**src/rtl/uart_break_detect.sv**
```systemverilog
// Counts consecutive low line samples and flags a break once the run
// reaches BREAK_LEN; any high sample clears it.
module uart_break_detect #(
    parameter int BREAK_LEN = 32
) (
    input  logic clk,
    input  logic reset,
    input  logic signal,
    output logic break_det
);

    localparam int CW = $clog2(BREAK_LEN + 1);
    localparam logic [CW-1:0] RUN_MAX = CW'(BREAK_LEN);

    logic [CW-1:0] count_q, count_d;

    // Saturate so a long break never wraps back below the threshold.
    always_comb begin
        count_d = count_q;
        if (signal) begin
            count_d = '0;
        end else if (count_q != RUN_MAX) begin
            count_d = count_q + 1'b1;
        end
    end

    always_ff @(posedge clk) begin
        if (!reset) begin
            count_q <= '0;
        end else begin
            count_q <= count_d;
        end
    end

    assign break_det = (count_q == RUN_MAX);

endmodule

```
**config.mk**
```make
export PLATFORM = asap7
export DESIGN_NAME = uart_break_detect
export DESIGN_NICKNAME = d
export VERILOG_FILES = /design/src/rtl/uart_break_detect.sv
export SDC_FILE = /design/constraint.sdc
export NUM_CORES = 1
export LEC_CHECK = 0
export BUFFER_PORTS_ARGS = -buffer_cell BUFx2_ASAP7_75t_R
export CORE_AREA = 3 3 7.1 7.3
export CORNER = BC
export CTS_CLUSTER_SIZE = 25
export DETAILED_ROUTE_END_ITERATION = 8
export DIE_AREA = 0 0 10.1 10.3
export SLEW_MARGIN = 20
export SYNTH_ARGS = -nofsm -noshare
export SYNTH_HDL_FRONTEND = slang
export SYNTH_SLANG_ARGS = --single-unit
export TNS_END_PERCENT = 5
```
**constraint.sdc**
```tcl
# times in ps, capacitances in fF
create_clock -name clk -period 189 [get_ports clk]
set_input_delay 9.45 -clock clk [delete_from_list [all_inputs] [get_ports clk]]
set_output_delay 9.45 -clock clk [all_outputs]
set_load 0.5 [all_outputs]
```
==> summary.md, run 1 <==
- **critical path type** flop to output port
- **Post-Synthesis Net Count** 29
- **number of cells traversed by the worst hold path** 4
- **count of port buffers added during placement** 3
- **leakage component of the power** 2.77 nW
- **power consumption** 0.0943 mW
- **cells along the critical path** NAND2x1 > OR4x1 > INVx1 > BUFx2
- **fraction of the cycle the final worst path needs** 81.6%
- **largest stage delay on the critical path** 53 ps
- **CTS Buf Count** 3
- **Mapped Avg Cell Area** 0.146 µm²
- **later-pin clock latency in the skew report** 26 ps
- **H-tree levels** 1
- **Clk Tree Root Cell** BUFx2_ASAP7_75t_R
- **DR WL/cell** 0.922 µm
- **Worst Hold Launch** signal
- **number of endpoints with negative hold slack in the final report** 0
- **compound-cell area share of the yosys netlist** 6.15%
- **# DRC** 0
- **top-area cell type share of the netlist area** 46.2%
- **post-synthesis sequential element count** 6
- **global routing M3 resource utilization** 0.936%
- **Final nets** 39
- **IO Pins** 4
- **Hold Crit Class** primary input to flop
- **vias per inst** 3.81
- **total half-perimeter wirelength after legalization and detailed placement** 46.6 µm
- **drt first pass iters** 2
- **Max Fanout on Critical Path** 6
- **Worst setup startpoint** count_q[0]
- **Crit path arrival time** 145 ps
- **floorplan die area** 104 µm²
- **M2 routing resource usage after global routing** 1.11%
- **Final Slew Violations** 0
- **CTS tree** built
- **initial core utilization** 23.1%
- **data required time at the worst endpoint** 180 ps
- **via count of the first global-routing pass** 233
- **timing-limited maximum frequency** 6480 MHz
- **sort of element at the end of the critical path** output port
- **run status** complete, no violations
- **final antenna diode count** 0
- **total of cells resized after clock tree synthesis** 0
- **launch point of the worst reg-to-reg path** count_q[0]
- **overall die height** 10.3 µm
- **Final Setup Violations** 0
- **combinational family with the most area after synthesis** simple AND/OR/NAND/NOR gates
- **fraction of final layout cells with drive strength greater than 1** 44.1%
- **critical path's slowest cell** DFFHQNx1_ASAP7_75t_R
- **GR Util All Layers** 0.790%
- **total negative setup slack** 0 ps
- **largest net degree at the start of global routing** 7
- **Max-Cap Viols** 0
- **leading registers by flop count** count_q (6)
- **depth of the most critical reg-to-reg path** 3
- **final worst path period need** 154 ps
- **Area growth syn-to-layout** 38.5%
- **final core area utilization** 32.0%
- **share of synthesized area occupied by flip-flops and latches** 46.2%
- **category of the worst setup path launch point** flop
- **total wire length** 59 µm
- **Core Rows** 15
- **library cell occupying the most area in the post-synthesis netlist** DFFHQNx1_ASAP7_75t_R
- **top register by number of flip-flops** count_q
- **clock transition time at the flip-flop clock pins of the worst setup and hold paths** 9 ps
- **core region area** 16.4 µm²
- **clock tree sinks** 6
- **starting DRC count in detailed routing** 5
- **final estimated routing congestion in global placement** 0.447
- **first-pass GRT wire length** 91 µm
- **die boundary width** 10.1 µm
- **filler instances** 87
- **most area-consuming cells after synthesis** DFFHQNx1_ASAP7_75t_R, XOR2x2_ASAP7_75t_R, OAI21x1_ASAP7_75t_R
- **RSZ-0062 raised after global routing** no
- **Largest register FFs** 6
- **final setup skew** 1.08 ps
- **count of synthesis-stage warnings from yosys** 1
- **gate count after technology mapping** 26
- **xor and xnor area share after synthesis** 12.7%
- **worst vdd ir** 0.00206 V
- **Hold-fix buffers, CTS** 2
- **adder and majority cell fraction of the synthesized area** 0%
- **number of routed nets with antenna violations** 0
- **synth unique cells** 13
- **Syn Std Cell Area** 3.79 µm²
- **slew margin rel.** 86.8%
- **maximum buffer depth of the clock tree** 2
- **grt ovf** 0
- **total power divided by cell area** 18000 nW/µm²
- **setup bufs post-CTS** 0
- **layer carrying the most global-route usage** M4
- **M4 global-route usage** 1.41%
- **area share of and/or/nand/nor cells after synthesis** 31.5%
- **number of vias after detailed routing** 244
- **r2r setup slk** 49 ps
- **Worst-Margin Slew** 42.3 ps
final cells by class:
class	instances	area [µm²]	area share [%]
sequential	6	1.75	33.3
clock buffer	3	0.219	4.17
inverter	3	0.131	2.50
multi-input combinational	17	1.91	36.4
tap	30	0.875	16.7
timing repair buffer	5	0.365	6.94
report_power, final:
part           internal [mW]  switching (mW)  leakage [nW]
clock network         0.0211          0.0173         0.130
logic                0.00341         0.00197          1.65
registers             0.0491         0.00146         0.985
layout by cell type (no fill, tap or decap):
cell type / netlist / routed
OAI21x1_ASAP7_75t_R: 2 / 2
OR4x1_ASAP7_75t_R: 1 / 1
AND2x2_ASAP7_75t_R: 2 / 2
AND2x4_ASAP7_75t_R: 1 / 1
INVx1_ASAP7_75t_R: 3 / 3
NAND2x1_ASAP7_75t_R: 2 / 2
BUFx2_ASAP7_75t_R: 0 / 8
DFFHQNx1_ASAP7_75t_R: 6 / 6
XOR2x2_ASAP7_75t_R: 3 / 3
AND4x2_ASAP7_75t_R: 1 / 1
AND4x1_ASAP7_75t_R: 1 / 1
AND3x1_ASAP7_75t_R: 2 / 2
OR5x1_ASAP7_75t_R: 1 / 1
OR3x1_ASAP7_75t_R: 1 / 1
per-stage QoR:
stage / setup WS, ps / std cells / hold slack (ps) / instance area [µm²]
3_5_place_dp: 45.3 / 59 / 22.7 / 4.88
3_3_place_gp: 47.1 / 59 / 22.4 / 4.88
2_1_floorplan: 49.6 / 26 / 9.45 / 3.79
4_1_cts: 34.1 / 64 / 8.64 / 5.25
5_1_grt: 29.2 / 64 / 8.90 / 5.25
6_report: 34.7 / 64 / 9.36 / 5.25
routing by layer:
layer	part of all wire, %	vias up	wire (µm)
M2	34	125	20
M1	-	105	-
M7	0	-	0
M5	5.1	0	3
M3	36	9	21
M4	22	5	13
M6	0	0	0
Yosys cell counts:
cell type	instances
AND2x2_ASAP7_75t_R	2
AND2x4_ASAP7_75t_R	1
AND3x1_ASAP7_75t_R	2
AND4x1_ASAP7_75t_R	1
AND4x2_ASAP7_75t_R	1
DFFHQNx1_ASAP7_75t_R	6
INVx1_ASAP7_75t_R	3
NAND2x1_ASAP7_75t_R	2
OAI21x1_ASAP7_75t_R	2
OR3x1_ASAP7_75t_R	1
OR4x1_ASAP7_75t_R	1
OR5x1_ASAP7_75t_R	1
XOR2x2_ASAP7_75t_R	3
worst max-delay path: cells and delay by family (launching register included):
family	cells	cell delay, ps
buf+inv	2	22
flops	1	53
simple gates	2	43
logic make-up after synthesis:
group | after synthesis
AND/OR/NAND/NOR | 12
flip-flops | 6
XOR/XNOR | 3
buffers and inverters | 3
AO/OA/AOI/OAI | 2
path summary, 6_finish.rpt:
kind                      to
setup / recovery   break_det
hold / removal    count_q[1]
setup reg to reg  count_q[5]
hold reg to reg   count_q[4]
(Power assumes the default switching activity.)
==> inputs of run 2 (changes only) <==
Clock period 189 ps to 160 ps, I/O delays scaled along.
==> run 2 against run 1 <==
First-iteration DRC count down 40%. Die area unchanged. Critical endpoint unchanged. Wire length stayed put. Clock skew about the same. Combinational power grew 66%. Via count increased by 2.0%.
==> summary.md, run 2 (synthesized netlist as in run 1, its figures left out) <==
- **CTS Buf Count** 3, unchanged
- **critical path type** flop to output port
- **GR Util All Layers** 0.823%, +0.033 points
- **Clk Tree Root Cell** BUFx2_ASAP7_75t_R
- **via count of the first global-routing pass** 272, +17%
- **clock tree sinks** 6, unchanged
- **H-tree levels** 1, unchanged
- **Max-Cap Viols** 0, unchanged
- **initial core utilization** 23.1%, unchanged
- **starting DRC count in detailed routing** 3, -2
- **timing-limited maximum frequency** 6520 MHz
- **Setup Slack @ Placement** 22.3 ps, -22.9 ps
- **final worst path period need** 153 ps
- **RSZ-0062 raised after global routing** no
- **area post-placement** 5.15 µm², +5.4%
- **number of vias after detailed routing** 249, +2.0%
- **launch point of the worst reg-to-reg path** count_q[1]
- **leakage component of the power** 3.31 nW, +19%
- **top register by number of flip-flops** count_q
- **Worst setup startpoint** count_q[3]
- **number of endpoints with negative hold slack in the final report** 0, unchanged
- **later-pin clock latency in the skew report** 26 ps, about the same
- **final core area utilization** 34.1%, +2.1 points
- **first-pass GRT wire length** 101 µm, +11%
- **total power divided by cell area** 20200 nW/µm², +12%
- **Area growth syn-to-layout** 47.7%
- **Setup WS post-layout** 6.62 ps, -28.1 ps
- **floorplan die area** 104 µm², unchanged
- **Hold Crit Class** primary input to flop
- **count of port buffers added during placement** 3, unchanged
- **Final nets** 43, +10%
- **end point of the critical path** break_det
- **DR WL/cell** 0.868 µm, -5.9%
- **fraction of final layout cells with drive strength greater than 1** 50.0%, +5.9 points
- **category of the worst setup path launch point** flop
- **maximum buffer depth of the clock tree** 2, unchanged
- **clock transition time at the flip-flop clock pins of the worst setup and hold paths** 10 ps, about the same
- **total wire length** 59 µm, unchanged
- **final setup skew** 1.13 ps, +0.0439 ps
- **Max Fanout on Critical Path** 4, -2
- **worst vdd ir** 0.00239 V, +16%
- **vias per inst** 3.66, -4.0%
- **depth of the most critical reg-to-reg path** 4, +1
- **worst-case hold slack** 8.45 ps, -0.902 ps
- **commonest cells after routing, fill and taps aside** BUFx2_ASAP7_75t_R, DFFHQNx1_ASAP7_75t_R, BUFx3_ASAP7_75t_R, INVx1_ASAP7_75t_R, XOR2x2_ASAP7_75t_R
- **grt ovf** 0, unchanged
- **fraction of the cycle the final worst path needs** 95.9%
- **Final Setup Violations** 0, unchanged
- **total negative setup slack** 0 ps, unchanged
- **largest net degree at the start of global routing** 6, -1
- **Largest register FFs** 6, unchanged
- **core region area** 16.4 µm², unchanged
- **filler instances** 79, -9.2%
- **r2r setup slk** 24 ps, -25 ps
- **commonest non-fill, non-tap cell in the layout** BUFx2_ASAP7_75t_R
- **die boundary width** 10.1 µm, unchanged
- **overall die height** 10.3 µm, unchanged
- **run status** complete, no violations
- **number of routed nets with antenna violations** 0, unchanged
- **final instance area** 5.60 µm², +6.7%
- **CTS tree** built
- **IO Pins** 4, unchanged
- **final estimated routing congestion in global placement** 0.449, +0.45%
- **total half-perimeter wirelength after legalization and detailed placement** 49.3 µm, +5.8%
- **Core Rows** 15, unchanged
- **final antenna diode count** 0, unchanged
- **# DRC** 0, unchanged
- **Worst-Margin Slew** 32.2 ps, -10.1 ps
- **Crit path arrival time** 145 ps, about the same
- **Final Slew Violations** 0, unchanged
- **leading registers by flop count** count_q (6)
- **slew margin rel.** 90.0%, +3.2 points
- **worst reg2reg endpoint** count_q[5]
- **sort of element at the end of the critical path** output port
- **data required time at the worst endpoint** 152 ps, -28 ps
- **drt first pass iters** 2, unchanged
[run 2: what timing repair did]
| item | 4_1_cts | 5_1_grt |
|---|---|---|
| gates resized for setup | 0 | 0 |
| hold buffers | 2 | 0 |
| setup endpoints to repair | 0 | 1 |
| hold endpoints to repair | 1 | 0 |
| setup buffers | 0 | 1 |
[run 2: cell type report]
type / instances / area, µm² / share of cell area, %
well taps: 30 / 0.875 / 15.6
repair buffers: 9 / 0.714 / 12.8
clock buffers: 3 / 0.219 / 3.91
inverters: 3 / 0.131 / 2.34
flip-flops and latches: 6 / 1.75 / 31.3
multi-input cells: 17 / 1.91 / 34.1
[run 2: routing by layer]
layer	track usage (%)	part of all wire [%]	wire (µm)	up-vias
M2	1.17	34	20	121
M5	0.456	1.7	1	0
M6	0	0	0	0
M4	1.53	24	14	3
M3	1.11	37	22	12
M1	-	-	-	113
M7	0	0	0	-
[run 2: worst min-delay path by stage]
stage | start | end | slack, ps | cells past startpoint
floorplan | reset | count_q[1] | 8 | 1
global placement | reset | count_q[1] | 21 | 2
detailed placement | reset | count_q[1] | 21 | 2
CTS | signal | count_q[1] | 8 | 4
global route | signal | count_q[1] | 9 | 4
finish | signal | count_q[1] | 8 | 4
[run 2: metrics by stage]
stage          std cells  power [mW]
2_1_floorplan         26      0.0650
3_3_place_gp          62      0.0680
3_5_place_dp          62      0.0679
4_1_cts               67       0.112
5_1_grt               68       0.116
6_report              68       0.113
[run 2: power breakdown]
group          internal (mW)  switching (mW)
Clock                 0.0249          0.0202
Combinational        0.00545         0.00348
Sequential            0.0579        0.000943
Total                 0.0883          0.0246
[run 2: worst max-delay path, stage by stage (launching register included)]
cell	delay (ps)
DFFHQNx1_ASAP7_75t_R	38
BUFx3_ASAP7_75t_R	17
NAND2x1_ASAP7_75t_R	6
OR4x1_ASAP7_75t_R	34
INVx1_ASAP7_75t_R	9
BUFx2_ASAP7_75t_R	13
==> inputs of run 3 (changes only) <==
Clock period 160 ps to 140 ps, I/O delays scaled along.
==> run 3 against run 2 <==
The run now ends with setup timing unresolved. Register-to-register slack got worse by 21 ps. Core utilization rose by 4.4 points. Critical path type unchanged. Final area rose by 13%. Wire length rose by 32%. Power rose by 17%. Flip-flop and latch count did not move. Sequential share of layout area fell by 3.5 points.
==> summary.md, run 3 (synthesized netlist as in run 1, its figures left out) <==
- **CTS tree** built
- **clock share of power** 39.3%, -0.6 points
- **fraction of the cycle the final worst path needs** 102%
- **category of the worst setup path launch point** flop
- **count of port buffers added during placement** 3, unchanged
- **timing-limited maximum frequency** 7040 MHz
- **Largest register FFs** 6, unchanged
- **depth of the most critical reg-to-reg path** 4, unchanged
- **drt first pass iters** 3, +1
- **Setup WS post-layout** -2.11 ps, -8.73 ps
- **largest net degree at the start of global routing** 6, unchanged
- **number of cells traversed by the worst hold path** 4, unchanged
- **Cell Count Post-Placement** 64, +3.2%
- **DR WL/cell** 1.03 µm, +18%
- **Final Setup Violations** 1, +1
- **failing checks** setup timing
- **filler-free cell count of the finished design** 76, +12%
- **Final nets** 51, +19%
- **area post-placement** 5.32 µm², +3.4%
- **IO Pins** 4, unchanged
- **Worst setup startpoint** count_q[3]
- **H-tree levels** 1, unchanged
- **leading registers by flop count** count_q (6)
- **grt ovf** 0, unchanged
- **final worst path period need** 142 ps
- **worst reg2reg endpoint** count_q[5]
- **RSZ-0062 raised after global routing** yes
- **maximum buffer depth of the clock tree** 2, unchanged
- **most used cell along the critical path** BUFx3_ASAP7_75t_R
- **Final Slew Violations** 0, unchanged
- **starting DRC count in detailed routing** 13, +10
- **data required time at the worst endpoint** 133 ps, -19 ps
- **number of routed nets with antenna violations** 0, unchanged
- **critical path's slowest cell** DFFHQNx1_ASAP7_75t_R
- **launch point of the worst reg-to-reg path** count_q[1]
- **floorplan die area** 104 µm², unchanged
- **number of vias after detailed routing** 299, +20%
- **routed wl M3** 36 µm, +64%
- **Max Fanout on Critical Path** 2, -2
- **Max-Cap Viols** 0, unchanged
- **final instance area** 6.31 µm², +13%
- **Core Rows** 15, unchanged
- **worst vdd ir** 0.00293 V, +23%
- **core region area** 16.4 µm², unchanged
- **initial core utilization** 23.1%, unchanged
- **r2r setup slk** 3 ps, -21 ps
- **# DRC** 0, unchanged
- **via count of the first global-routing pass** 319, +17%
- **largest stage delay on the critical path** 38 ps, about the same
- **total wire length** 78 µm, +32%
- **filler instances** 84, +6.3%
- **final core area utilization** 38.5%, +4.4 points
- **sort of element at the end of the critical path** output port
- **Clk Tree Root Cell** BUFx2_ASAP7_75t_R
- **proportion of total power due to net switching** 22.2%, +0.34 points
- **run status** complete, but fails checks
- **overall die height** 10.3 µm, unchanged
- **M2 wire length** 26 µm, +30%
- **sequential power share** 50.5%, -1.7 points
- **final setup skew** 0.980 ps, -0.149 ps
- **cell-internal power** 0.103 mW, +17%
- **clock transition time at the flip-flop clock pins of the worst setup and hold paths** 10 ps, about the same
- **total half-perimeter wirelength after legalization and detailed placement** 50.7 µm, +2.8%
- **Crit path arrival time** 135 ps, -10 ps
- **commonest non-fill, non-tap cell in the layout** BUFx3_ASAP7_75t_R
- **fraction of final layout cells with drive strength greater than 1** 58.7%, +8.7 points
- **Worst-Margin Slew** 30.6 ps, -1.60 ps
- **slew margin rel.** 90.5%, +0.50 points
- **Area growth syn-to-layout** 66.5%
- **net switching power figure** 0.0293 mW, +19%
- **commonest cells after routing, fill and taps aside** BUFx3_ASAP7_75t_R, BUFx2_ASAP7_75t_R, DFFHQNx1_ASAP7_75t_R, INVx1_ASAP7_75t_R, XOR2x2_ASAP7_75t_R
- **Logic pwr share** 10.2%, +2.3 points
- **later-pin clock latency in the skew report** 26 ps, about the same
- **final antenna diode count** 0, unchanged
- **Hold Crit Class** primary input to flop
- **die boundary width** 10.1 µm, unchanged
- **number of endpoints with negative hold slack in the final report** 0, unchanged
- **critical path type** flop to output port
- **wire length on M4** 15 µm, +7.1%
- **GR Util All Layers** 1.04%, +0.22 points
- **power consumption** 0.132 mW, +17%
- **top register by number of flip-flops** count_q
- **clock tree sinks** 6, unchanged
- **first-pass GRT wire length** 133 µm, +32%
- **CTS Buf Count** 3, unchanged
- **vias per inst** 3.93, +7.4%
- **final estimated routing congestion in global placement** 0.452, +0.65%
- **worst-case hold slack** 6.96 ps, -1.50 ps
- **cells along the critical path** BUFx3 > NAND2x1 > OR4x1 > INVx1 > BUFx3
- **total power divided by cell area** 20900 nW/µm², +3.9%
- **leakage component of the power** 4.47 nW, +35%
- **end point of the critical path** break_det
[run 3: cell types whose count changed in the layout (fill, tap and decap cells not counted), sizes merged]
cell  before  now
BUF       12   20
[run 3: what timing repair did]
action,CTS,global route
endpoints found under the setup margin,1,1
hold buffers,2,0
resized for setup,1,0
pin swaps,2,1
setup buffers,6,1
endpoints found under the hold margin,1,0
[run 3: cell type report]
class,instances,area [µm²],share of cell area (%)
clock buffer,3,0.219,3.46
inverter,3,0.131,2.08
multi-input combinational,17,1.91,30.3
sequential,6,1.75,27.7
tap,30,0.875,13.9
timing repair buffer,17,1.43,22.6
[run 3: power groups by stage]
stage | Clock (mW) | Sequential [mW] | Combinational (mW)
floorplan | 0 | 0.0697 | 0.00466
global placement | 0 | 0.0687 | 0.00905
detailed placement | 0 | 0.0687 | 0.00899
CTS | 0.0528 | 0.0667 | 0.0133
global route | 0.0551 | 0.0667 | 0.0141
finish | 0.0520 | 0.0668 | 0.0135
[run 3: metrics by stage]
stage          worst slack, ps  setup TNS (ps)
3_5_place_dp              3.69               0
4_1_cts                  -3.02           -3.02
5_1_grt                  -6.05           -6.05
3_3_place_gp              4.98               0
6_report                 -2.11           -2.11
2_1_floorplan            0.603               0
[run 3: how the worst min path moves through the flow]
stage / from / endpoint / slack (ps)
after floorplan: reset / count_q[1] / 7
after global placement: reset / count_q[1] / 20
after detailed placement: reset / count_q[1] / 20
after CTS: signal / count_q[1] / 7
after global routing: signal / count_q[1] / 8
final: signal / count_q[1] / 7
[run 3: metal layers]
metal  GRT usage [%]  part of all wire (%)
M6                 0                     0
M7                 0                     0
M4              1.57                    19
M2              1.74                    33
M5             0.228                     0
M3              1.70                    46
[run 3: critical path: cells and delay by family, from the launching register on]
kind / cells / cell delay (ps)
flip-flops: 1 / 38
AND/OR/NAND/NOR: 2 / 35
buffers and inverters: 3 / 35
